===== config.mk =====
export PLATFORM = asap7
export DESIGN_NAME = adc_spi_rx
export DESIGN_NICKNAME = d
export VERILOG_FILES = /design/src/rtl/adc_spi_rx.sv
export SDC_FILE = /design/constraint.sdc
export NUM_CORES = 1
export LEC_CHECK = 0
export ABC_AREA = 1
export BUFFER_PORTS_ARGS = -buffer_cell BUFx2_ASAP7_75t_R
export CORE_MARGIN = 1
export CORE_UTILIZATION = 55
export CORNER = BC
export CTS_CLUSTER_SIZE = 10
export DETAILED_ROUTE_END_ITERATION = 10
export PLACE_DENSITY = 0.73
export RECOVER_POWER = 25
export SYNTH_ARGS = -nofsm -noshare
export SYNTH_HDL_FRONTEND = slang
export SYNTH_SLANG_ARGS = --single-unit

===== constraint.sdc =====
# times in ps, capacitances in fF
create_clock -name fpga_clock -period 210 [get_ports fpga_clock]
set_input_delay 10.5 -clock fpga_clock [delete_from_list [all_inputs] [get_ports fpga_clock]]
set_output_delay 10.5 -clock fpga_clock [all_outputs]
set_load 1 [all_outputs]

===== src/rtl/adc_spi_rx.sv =====
// SPI receiver for an ADC: synchronizes the asynchronous SPI clock/data into fpga_clock,
// assembles MSB-first frames of DATA_WIDTH bits, and discards frames that stall too long.
`timescale 1ns/1ps
module adc_spi_rx #(
  parameter int unsigned DATA_WIDTH     = 16,
  parameter int unsigned TIMEOUT_CYCLES = 1024
) (
  input  logic                  fpga_clock,
  input  logic                  rstn,
  input  logic                  adc_spi_clock,
  input  logic                  adc_spi_data,
  output logic [DATA_WIDTH-1:0] rx_data,
  output logic                  rx_valid,
  output logic                  rx_error,
  output logic                  busy
);

  localparam int unsigned CNT_W = $clog2(DATA_WIDTH + 1);
  localparam int unsigned TO_W  = $clog2(TIMEOUT_CYCLES);

  localparam logic [0:0] IDLE  = 1'b0;
  localparam logic [0:0] SHIFT = 1'b1;

  localparam logic [CNT_W-1:0] CNT_LAST = CNT_W'(DATA_WIDTH);
  localparam logic [TO_W-1:0]  TO_LAST  = TO_W'(TIMEOUT_CYCLES - 1);

  logic [2:0]            sclk_sync;
  logic [1:0]            sdata_sync;
  logic                  spi_rise;
  logic                  spi_bit;

  logic [0:0]            state, state_n;
  logic [CNT_W-1:0]      bit_cnt, bit_cnt_n, bit_cnt_inc;
  logic [TO_W-1:0]       to_cnt, to_cnt_n;
  logic [DATA_WIDTH-1:0] shift_q, shift_n, shifted;
  logic [DATA_WIDTH-1:0] rx_data_n;
  logic                  rx_valid_n, rx_error_n, busy_n;

  // Data takes the same two stages as the clock so the sampled bit lines up with the edge
  always_ff @(posedge fpga_clock) begin
    if (!rstn) begin
      sclk_sync  <= '0;
      sdata_sync <= '0;
    end else begin
      sclk_sync  <= {sclk_sync[1:0], adc_spi_clock};
      sdata_sync <= {sdata_sync[0], adc_spi_data};
    end
  end

  assign spi_rise    = sclk_sync[1] & ~sclk_sync[2];
  assign spi_bit     = sdata_sync[1];
  assign shifted     = {shift_q[DATA_WIDTH-2:0], spi_bit};
  assign bit_cnt_inc = bit_cnt + CNT_W'(1);

  // State and datapath registers
  always_ff @(posedge fpga_clock) begin
    if (!rstn) begin
      state    <= IDLE;
      bit_cnt  <= '0;
      to_cnt   <= '0;
      shift_q  <= '0;
      rx_data  <= '0;
      rx_valid <= 1'b0;
      rx_error <= 1'b0;
      busy     <= 1'b0;
    end else begin
      state    <= state_n;
      bit_cnt  <= bit_cnt_n;
      to_cnt   <= to_cnt_n;
      shift_q  <= shift_n;
      rx_data  <= rx_data_n;
      rx_valid <= rx_valid_n;
      rx_error <= rx_error_n;
      busy     <= busy_n;
    end
  end

  // Next-state logic; a detected edge always takes priority over timeout expiry
  always_comb begin
    state_n    = state;
    bit_cnt_n  = bit_cnt;
    to_cnt_n   = to_cnt;
    shift_n    = shift_q;
    rx_data_n  = rx_data;
    rx_valid_n = 1'b0;
    rx_error_n = 1'b0;

    case (state)
      IDLE: begin
        if (spi_rise) begin
          shift_n   = DATA_WIDTH'(spi_bit);
          bit_cnt_n = CNT_W'(1);
          to_cnt_n  = '0;
          state_n   = SHIFT;
        end
      end
      SHIFT: begin
        if (spi_rise) begin
          shift_n   = shifted;
          bit_cnt_n = bit_cnt_inc;
          to_cnt_n  = '0;
          if (bit_cnt_inc == CNT_LAST) begin
            rx_data_n  = shifted;
            rx_valid_n = 1'b1;
            bit_cnt_n  = '0;
            state_n    = IDLE;
          end
        end else if (to_cnt == TO_LAST) begin
          rx_error_n = 1'b1;
          bit_cnt_n  = '0;
          to_cnt_n   = '0;
          shift_n    = '0;
          state_n    = IDLE;
        end else if (to_cnt != '1) begin
          to_cnt_n = to_cnt + TO_W'(1);
        end
      end
      default: begin
        state_n   = IDLE;
        bit_cnt_n = '0;
        to_cnt_n  = '0;
      end
    endcase

    busy_n = (state_n == SHIFT);
  end

endmodule


==> results of run 1 <==
[worst paths after layout]
path,from,endpoint,depth (start not counted)
setup / recovery,to_cnt[0],shift_q[10],7
hold / removal,adc_spi_data,sdata_sync[0],5
setup reg to reg,to_cnt[0],shift_q[10],7
hold reg to reg,sdata_sync[0],sdata_sync[1],1
[state kept, by name (all words and copies together) (netlist names)]
signal / count
sdata_sync: 2
bit_cnt: 5
rx_data: 16
sclk_sync: 3
state: 1
shift_q: 15
rx_valid: 1
rx_error: 1
to_cnt: 10
[stage by stage]
step / power, W / area, um2 / setup slack, ps / hold WS, ps / std cells
after global placement: 0.000457 / 41.5 / 22.6 / 24.3 / 388
after detailed placement: 0.000458 / 41.5 / 20.4 / 24.4 / 388
after CTS: 0.000652 / 42.8 / 16.2 / 9.72 / 403
after floorplan: 0.000447 / 38.0 / 26.2 / 12.7 / 310
after global routing: 0.000660 / 42.4 / 8.01 / 9.85 / 403
final: 0.000645 / 42.4 / 14.1 / 11.8 / 403
[cells by family (layout without fill, tap and decap cells)]
kind of cell	after synthesis	count (layout)	share of synthesized area (%)
buffers and inverters	77	110	10.6
flip-flops	54	54	41.5
AO/OA/AOI/OAI	78	78	23.5
XOR/XNOR	1	1	0.422
AND/OR/NAND/NOR	100	100	24.1
[metal layers]
| layer | vias up | track usage, % | part of all wire, % |
|---|---|---|---|
| M7 | - | 0 | 0 |
| M6 | 0 | 0 | 0 |
| M5 | 0 | 2.22 | 2.9 |
| M4 | 20 | 1.98 | 5.1 |
| M3 | 61 | 13.6 | 48 |
| M2 | 1302 | 15.3 | 43 |
| M1 | 1022 | - | - |
[cell type report]
type                    count  area share, %
inverters                  62           6.46
repair buffers             40           7.46
flip-flops and latches     54           37.1
multi-input cells         179           43.0
clock buffers               8           1.86
well taps                  60           4.13
[worst max-delay path, cell delays in order (launching register included)]
cell      delay, ps
DFFHQNx1         49
NOR2x2           19
NAND2x2          19
NOR2x2           17
AOI21x1          29
BUFx3            29
OAI21x1          10
AOI21x1           9
[Yosys cell counts, drive strengths merged]
master / n
OAI22: 1
AO21: 9
OR4: 2
DFFHQN: 54
BUF: 15
NOR2: 23
OR2: 1
INV: 62
OAI21: 24
AND4: 1
AOI22: 1
NAND2: 49
AOI21: 41
AND3: 19
XNOR2: 1
OA21: 1
AND2: 5
OA22: 1
[power groups by stage]
stage	Clock, W	Sequential [W]	Combinational [W]
finish	0.000203	0.000391	0.0000508
CTS	0.000207	0.000391	0.0000543
detailed placement	0	0.000406	0.0000515
floorplan	0	0.000406	0.0000408
global route	0.000215	0.000391	0.0000534
global placement	0	0.000406	0.0000514
[layout by cell type, fill, tap and decap left out]
| cell type | synthesis | routed |
|---|---|---|
| NAND2x2 | 3 | 3 |
| AND4x1 | 1 | 1 |
| AND3x1 | 19 | 19 |
| INVx1 | 61 | 61 |
| XNOR2x2 | 1 | 1 |
| BUFx6f | 2 | 2 |
| OA22x2 | 1 | 1 |
| NOR2x2 | 3 | 3 |
| OA21x2 | 1 | 1 |
| OAI22x1 | 1 | 1 |
| AOI22x1 | 1 | 1 |
| NAND2x1 | 46 | 46 |
| OR2x2 | 1 | 1 |
| NOR2x1 | 20 | 20 |
| BUFx12 | 0 | 1 |
| DFFHQNx1 | 54 | 54 |
| BUFx4f | 0 | 1 |
| OR4x1 | 2 | 2 |
| AO21x1 | 9 | 9 |
| BUFx3 | 3 | 7 |
| INVx3 | 1 | 1 |
| AND2x2 | 5 | 5 |
| BUFx2 | 10 | 37 |
| OAI21x1 | 24 | 24 |
| AOI21x1 | 41 | 41 |
==> results_dict.tcl, run 1 <==
set metrics [dict create \
    p_per_area_mw_per_mm2 15200 \
    hold_class "in2reg" \
    core_region_area_um2 66.9 \
    diodes 0 \
    grt_pass1_wl_um 987 \
    hold_buffers 7 \
    finalSetupViolCount 0 \
    viasPerCell 5.97 \
    initial_core_util_pct 56.8 \
    syn_to_final_growth_pct 11.6 \
    dr_wl_m4_um 28 \
    power_switching_w 0.000159 \
    wl_m2_um 237 \
    status "completed" \
    combPwrFrac_pct 7.9 \
    worstSetupStartpointType "register" \
    finClkSkew_ps 4.55 \
    yosys_warnings 1 \
    clock_power_share_pct 31.5 \
    cts_buffers 5 \
    peakVddDrop_uv 3620 \
    die_width_um 10.3 \
    post_cts_resized 0 \
    layout-drive-gt1-share_pct 18.7 \
    multiInputGateArea_um2 18.2 \
    dp_hpwl_um 395 \
    seqCellArea_um2 15.7 \
    wl_per_cell_um 1.36 \
    period_minus_slack_ps 196 \
    grt_max_degree 36 \
    cts_tree "done" \
    cp.required_ps 241 \
    dr.pass1.iters 2 \
    slew_violations 0 \
    synth_top_area_share_pct 41.5 \
    die_area_um2 106 \
    postCtsSetupRepairBufs 0 \
    swShare_pct 24.7 \
    vias 2405 \
    max_slew_margin_pct 49.0 \
    cts.sinks 54 \
    nFillCells 405 \
    drt-total-wl_um 547 \
    crit_fanout 9 \
    critical_path_arrival_ps 227 \
    grt_pass1_vias 2363 \
    rows 30 \
    path_clk_slew_ps 34 \
    setup_tns_ps 0 \
    synth_area_leaders "DFFHQNx1 (41%), AOI21x1 (13%), NAND2x1 (11%)" \
    dieHeight_um 10.3 \
    ant_nets 0 \
    gr-total-overflow 0 \
    synth.avg_cell_area_um2 0.123 \
    syn_area_um2 38.0 \
    fmax_mhz 5110 \
    fin_crit_sh_pct 93.3 \
    final-hold-violation-count 0 \
    power_leakage_nw 25.5 \
    m3_length_um 264 \
    gp_congestion 0.540 \
    syn-num-nets 314 \
    critPathKind "reg2reg" \
    syn_inst 310 \
    ys_ff_latch 54 \
    clock_path_buffers 2 \
    io_pins 23 \
    cts_htree_levels 2 \
    drc 0 \
    ys_seq_area_share_pct 41.5 \
    final_util_pct 63.4 \
    num-nets-final 346 \
    seq_power_share_pct 60.6 \
    max_slew.worst_pin.slew_ps 163 \
    yosysTopAreaCell "DFFHQNx1" \
    rrSetupSlack_ps 14 \
    drt-initial-drc-count 51 \
    clkLatencyLatePin_ps 43 \
    root_buffer "BUFx2" \
    synth.distinct_cells 23 \
    grt_usage_pct 6.83 \
    cap_violations 0 \
    p_int_w 0.000486 \
    rsz0062_at_grt "false" \
    place.port_buffers 22 \
    crit_path_end_kind "register" \
]
Power figures use the tool's default switching activity.
==> run 2, diff against run 1 <==
--- a/config.mk
+++ b/config.mk
@@ -6,7 +6,7 @@
 export NUM_CORES = 1
 export LEC_CHECK = 0
 export ABC_AREA = 1
-export BUFFER_PORTS_ARGS = -buffer_cell BUFx2_ASAP7_75t_R
+export BUFFER_PORTS_ARGS = -buffer_cell BUFx4_ASAP7_75t_R
 export CORE_MARGIN = 1
 export CORE_UTILIZATION = 55
 export CORNER = BC
==> results_dict.tcl, run 2 (synthesis gave the netlist of run 1 again) <==
set metrics [dict create \
    finalSetupViolCount 0 \
    peakVddDrop_uv 6180 \
    diodes 0 \
    cts_htree_levels 2 \
    layout_common_cells "INVx1 (61), DFFHQNx1 (54), NAND2x1 (46), AOI21x1 (41), OAI21x1 (24)" \
    syn_to_final_growth_pct 14.0 \
    dr.pass1.iters 2 \
    largest_reg_flops 16 \
    ant_nets 0 \
    num-nets-final 345 \
    path_clk_slew_ps 36 \
    grt_pass1_wl_um 976 \
    setup_tns_ps 0 \
    initial_core_util_pct 56.8 \
    root_buffer "BUFx2" \
    grtUsagem2_pct 16.8 \
    worstSetupStartpointType "register" \
    r2r_start "to_cnt[0]" \
    finClkSkew_ps 4.70 \
    post_cts_resized 0 \
    postCtsSetupRepairBufs 0 \
    final_util_pct 64.7 \
    layout-drive-gt1-share_pct 18.4 \
    final-hold-violation-count 0 \
    nFillCells 398 \
    drt-initial-drc-count 51 \
    gp_congestion 0.560 \
    crit_path_end_kind "register" \
    status "completed" \
    fin_crit_sh_pct 94.3 \
    gr-total-overflow 0 \
    period_minus_slack_ps 198 \
    slew_violations 0 \
    cap_violations 0 \
    crit_fanout 12 \
    p_per_area_mw_per_mm2 16400 \
    grt_max_degree 24 \
    die_area_um2 106 \
    grt_usage_pct 6.81 \
    startpoint "to_cnt[0]" \
    dieHeight_um 10.3 \
    max_slew_margin_pct 65.3 \
    rsz0062_at_grt "false" \
    drt-total-wl_um 555 \
    hold_class "in2reg" \
    cp.required_ps 240 \
    min_from "rstn" \
    critPathKind "reg2reg" \
    grt_pass1_vias 2237 \
    placed_cells 387 \
    die_width_um 10.3 \
    place.port_buffers 22 \
    drc 0 \
    wl_per_cell_um 1.38 \
    cts.sinks 54 \
    busiest_layer "M2" \
    vias 2396 \
    clkLatencyLatePin_ps 43 \
    cts_tree "done" \
    fmax_mhz 5050 \
    instances_no_fill 402 \
    io_pins 23 \
    layout_commonest_cell "INVx1" \
    dp_hpwl_um 395 \
    cts_buffers 5 \
    rows 30 \
    core_region_area_um2 66.9 \
    max_slew.worst_pin.slew_ps 111 \
    reg_top3 "rx_data: 16 flops, shift_q: 15 flops, to_cnt: 10 flops" \
    viasPerCell 5.96 \
    regMostFlops "rx_data" \
    clock_path_buffers 2 \
    grt_util_m3_pct 12.7 \
    grt_use_m4_pct 2.02 \
    power_leakage_nw 26.6 \
    critical_path_arrival_ps 228 \
]
## run 2: changes by cell type in the layout (fill, tap and decap cells not counted), sizes merged
cell / previous run / this run
BUF: 48 / 47
## run 2: worst max-delay path, stage by stage (launching register included)
cell and delay (ps):
DFFHQNx1 50, NOR2x2 19, NAND2x2 18, NOR2x2 18, AOI21x1 32, BUFx6f 27, OAI21x1 9, AOI21x1 10
## run 2: per-layer routing
metal / up-vias / wire length (um)
M6: 0 / 0
M7: - / 0
M5: 0 / 13
M4: 18 / 26
M1: 1020 / -
M3: 79 / 263
M2: 1279 / 251
## run 2: path summary, 6_finish.rpt
| kind | endpoint | slack [ps] | depth (start not counted) |
|---|---|---|---|
| worst max register to register | shift_q[8] | 12 | 7 |
| worst max-delay path | shift_q[8] | 12 | 7 |
| worst min-delay path | to_cnt[2] | 3 | 4 |
| worst min register to register | sclk_sync[1] | 35 | 1 |
## run 2: where the power goes
group | switching [W] | total [W] | internal [W]
Clock | 0.000127 | 0.000268 | 0.000140
Sequential | 0.00000247 | 0.000391 | 0.000389
Combinational | 0.0000357 | 0.0000510 | 0.0000153
## run 2: what timing repair did
action | 4_1_cts | 5_1_grt
setup endpoints to repair | 0 | 0
hold endpoints to repair | 9 | 0
hold buffers | 7 | 0
## run 2: final cells by class
type,instances,area [um2],area share (%)
well taps,60,1.75,4.04
clock buffers,8,1.15,2.66
repair buffers,39,3.69,8.52
inverters,62,2.74,6.33
flip-flops and latches,54,15.7,36.4
multi-input cells,179,18.2,42.1
## run 2: through the flow
stage / total power, W / cell area [um2] / hold WS (ps) / setup slack [ps]
floorplan: 0.000447 / 38.0 / 12.7 / 26.2
global placement: 0.000455 / 41.7 / 30.0 / 20.3
detailed placement: 0.000455 / 41.7 / 30.2 / 19.4
CTS: 0.000714 / 43.4 / 1.18 / 15.2
global route: 0.000727 / 43.3 / 2.63 / 5.48
finish: 0.000710 / 43.3 / 2.79 / 12.0
==> run 3, diff against run 2 <==
--- a/config.mk
+++ b/config.mk
@@ -8,11 +8,12 @@
 export ABC_AREA = 1
 export BUFFER_PORTS_ARGS = -buffer_cell BUFx4_ASAP7_75t_R
 export CORE_MARGIN = 1
-export CORE_UTILIZATION = 55
+export CORE_UTILIZATION = 51
 export CORNER = BC
+export CTS_BUF_LIST = BUFx2_ASAP7_75t_R BUFx4_ASAP7_75t_R BUFx8_ASAP7_75t_R
 export CTS_CLUSTER_SIZE = 10
 export DETAILED_ROUTE_END_ITERATION = 10
-export PLACE_DENSITY = 0.73
+export PLACE_DENSITY = 0.68
 export RECOVER_POWER = 25
 export SYNTH_ARGS = -nofsm -noshare
 export SYNTH_HDL_FRONTEND = slang
==> results_dict.tcl, run 3 (synthesis gave the netlist of run 1 again) <==
set metrics [dict create \
    clock_power_share_pct 29.2 \
    combPwrFrac_pct 7.9 \
    startpoint "state" \
    period_minus_slack_ps 198 \
    hold_class "in2reg" \
    max_stage_delay_ps 50 \
    layout_common_cells "INVx1 (61), DFFHQNx1 (54), NAND2x1 (46), AOI21x1 (41), OAI21x1 (24)" \
    busiest_layer "M2" \
    cts_htree_levels 2 \
    cp.required_ps 245 \
    finClkSkew_ps 4.43 \
    rr_endpoint "to_cnt[1]" \
    place.port_buffers 22 \
    critical_path_arrival_ps 233 \
    crit_fanout 23 \
    max_slew_margin_pct 49.8 \
    hold_path_depth 4 \
    clkLatencyLatePin_ps 42 \
    hold_buffers 7 \
    cts.sinks 54 \
    final-hold-violation-count 0 \
    core_region_area_um2 71.9 \
    layout-drive-gt1-share_pct 17.7 \
    slew_violations 0 \
    reg2regPathDepth 6 \
    post_cts_resized 0 \
    cts_tree "done" \
    swShare_pct 25.3 \
    grt_use_m4_pct 2.07 \
    fin_crit_sh_pct 94.1 \
    status "completed" \
    fmax_mhz 5060 \
    num-nets-final 342 \
    gp_congestion 0.498 \
    p_int_w 0.000465 \
    worst_path_max_delay_cell "DFFHQNx1" \
    wl_per_cell_um 1.41 \
    critPathBufInv 2 \
    power_leakage_nw 25.8 \
    seq_power_share_pct 63.0 \
    grt_pass1_wl_um 990 \
    drt-initial-drc-count 41 \
    reg_top3 "rx_data: 16 flops, shift_q: 15 flops, to_cnt: 10 flops" \
    min_from "rstn" \
    r2r_start "state" \
    io_pins 23 \
    vias 2348 \
    regMostFlops "rx_data" \
    rsz0062_at_grt "false" \
    syn_to_final_growth_pct 12.2 \
    worst_path_dominant_cell_family "buffers and inverters" \
    drc 0 \
    clock_path_buffers 2 \
    die_width_um 10.6 \
    peakVddDrop_uv 3450 \
    postCtsSetupRepairBufs 0 \
    max_slew.worst_pin.slew_ps 161 \
    layout_commonest_cell "INVx1" \
    hold_end "to_cnt[2]" \
    setup_tns_ps 0 \
    path_clk_slew_ps 34 \
    rows 31 \
    power_switching_w 0.000157 \
    ant_nets 0 \
    largest_reg_flops 16 \
    viasPerCell 5.86 \
    crit_path_cell_trace "INVx1 > NOR2x1 > BUFx6f > OA21x2 > AO21x1 > NOR2x1" \
    root_buffer "BUFx2" \
    dr.pass1.iters 2 \
    drt-total-wl_um 566 \
    dieHeight_um 10.6 \
    initial_core_util_pct 52.9 \
    crit_path_end_kind "register" \
    die_area_um2 113 \
    rrSetupSlack_ps 12 \
    grt_util_m3_pct 12.8 \
    grt_max_degree 36 \
    gr-total-overflow 0 \
    critPathKind "reg2reg" \
    grtUsagem2_pct 16.0 \
    diodes 0 \
    finalSetupViolCount 0 \
    cp_common_cell "NOR2x1" \
    grt_usage_pct 6.68 \
    p_per_area_mw_per_mm2 14600 \
    cts_buffers 5 \
    cap_violations 0 \
    instances_no_fill 401 \
    worstSetupStartpointType "register" \
    dp_hpwl_um 400 \
    placed_cells 386 \
    grt_pass1_vias 2290 \
]
-- run 3: changes by cell type in the layout (fill, tap and decap cells not counted) --
cell / previous run / this run
BUFx8: 0 / 1
BUFx12: 1 / 0
BUFx4f: 1 / 0
BUFx24: 1 / 0
BUFx3: 6 / 4
INVx2: 0 / 1
-- run 3: power groups by stage --
stage | Combinational, W | Clock, W | Sequential [W]
after global routing | 0.0000513 | 0.000195 | 0.000392
after detailed placement | 0.0000474 | 0 | 0.000406
after CTS | 0.0000502 | 0.000185 | 0.000391
after floorplan | 0.0000408 | 0 | 0.000406
final | 0.0000489 | 0.000181 | 0.000391
after global placement | 0.0000470 | 0 | 0.000406
-- run 3: area by class of cell --
cell class                      count  area, um2
Fill cell                         423       29.2
Multi-Input combinational cell    179       18.2
Sequential cell                    54       15.7
Timing Repair Buffer               36       3.44
Inverter                           62       2.74
Tap cell                           62       1.81
Clock buffer                        7      0.612
Clock inverter                      1     0.0583
-- run 3: worst max path at each step --
stage	end	slack (ps)	cells past startpoint
6_report	to_cnt[1]	12	6
3_5_place_dp	to_cnt[1]	17	7
5_1_grt	bit_cnt[4]	4	7
3_3_place_gp	bit_cnt[4]	20	7
4_1_cts	bit_cnt[4]	13	7
2_1_floorplan	shift_q[3]	26	7
-- run 3: routing by layer --
| layer | up-vias | routed length, um |
|---|---|---|
| M1 | 1014 | - |
| M2 | 1253 | 261 |
| M3 | 66 | 261 |
| M4 | 15 | 29 |
| M5 | 0 | 13 |
| M6 | 0 | 0 |
| M7 | - | 0 |
-- run 3: through the flow --
step           total power, W  setup WS [ps]  instance area (um2)  utilization, %  hold slack, ps
2_1_floorplan        0.000447           26.2                 38.0               -            12.7
3_3_place_gp         0.000453           19.6                 41.5            57.8            30.2
3_5_place_dp         0.000454           16.6                 41.5            57.8            30.3
4_1_cts              0.000627           13.5                 42.7            59.4            3.99
5_1_grt              0.000639           3.57                 42.6            59.3            5.94
6_report             0.000622           12.4                 42.6            59.3            7.31
-- run 3: tightest hold or removal path, cell delays in order --
cell	delay, ps
BUFx2	10
BUFx2	23
OAI21x1	9
AOI21x1	6
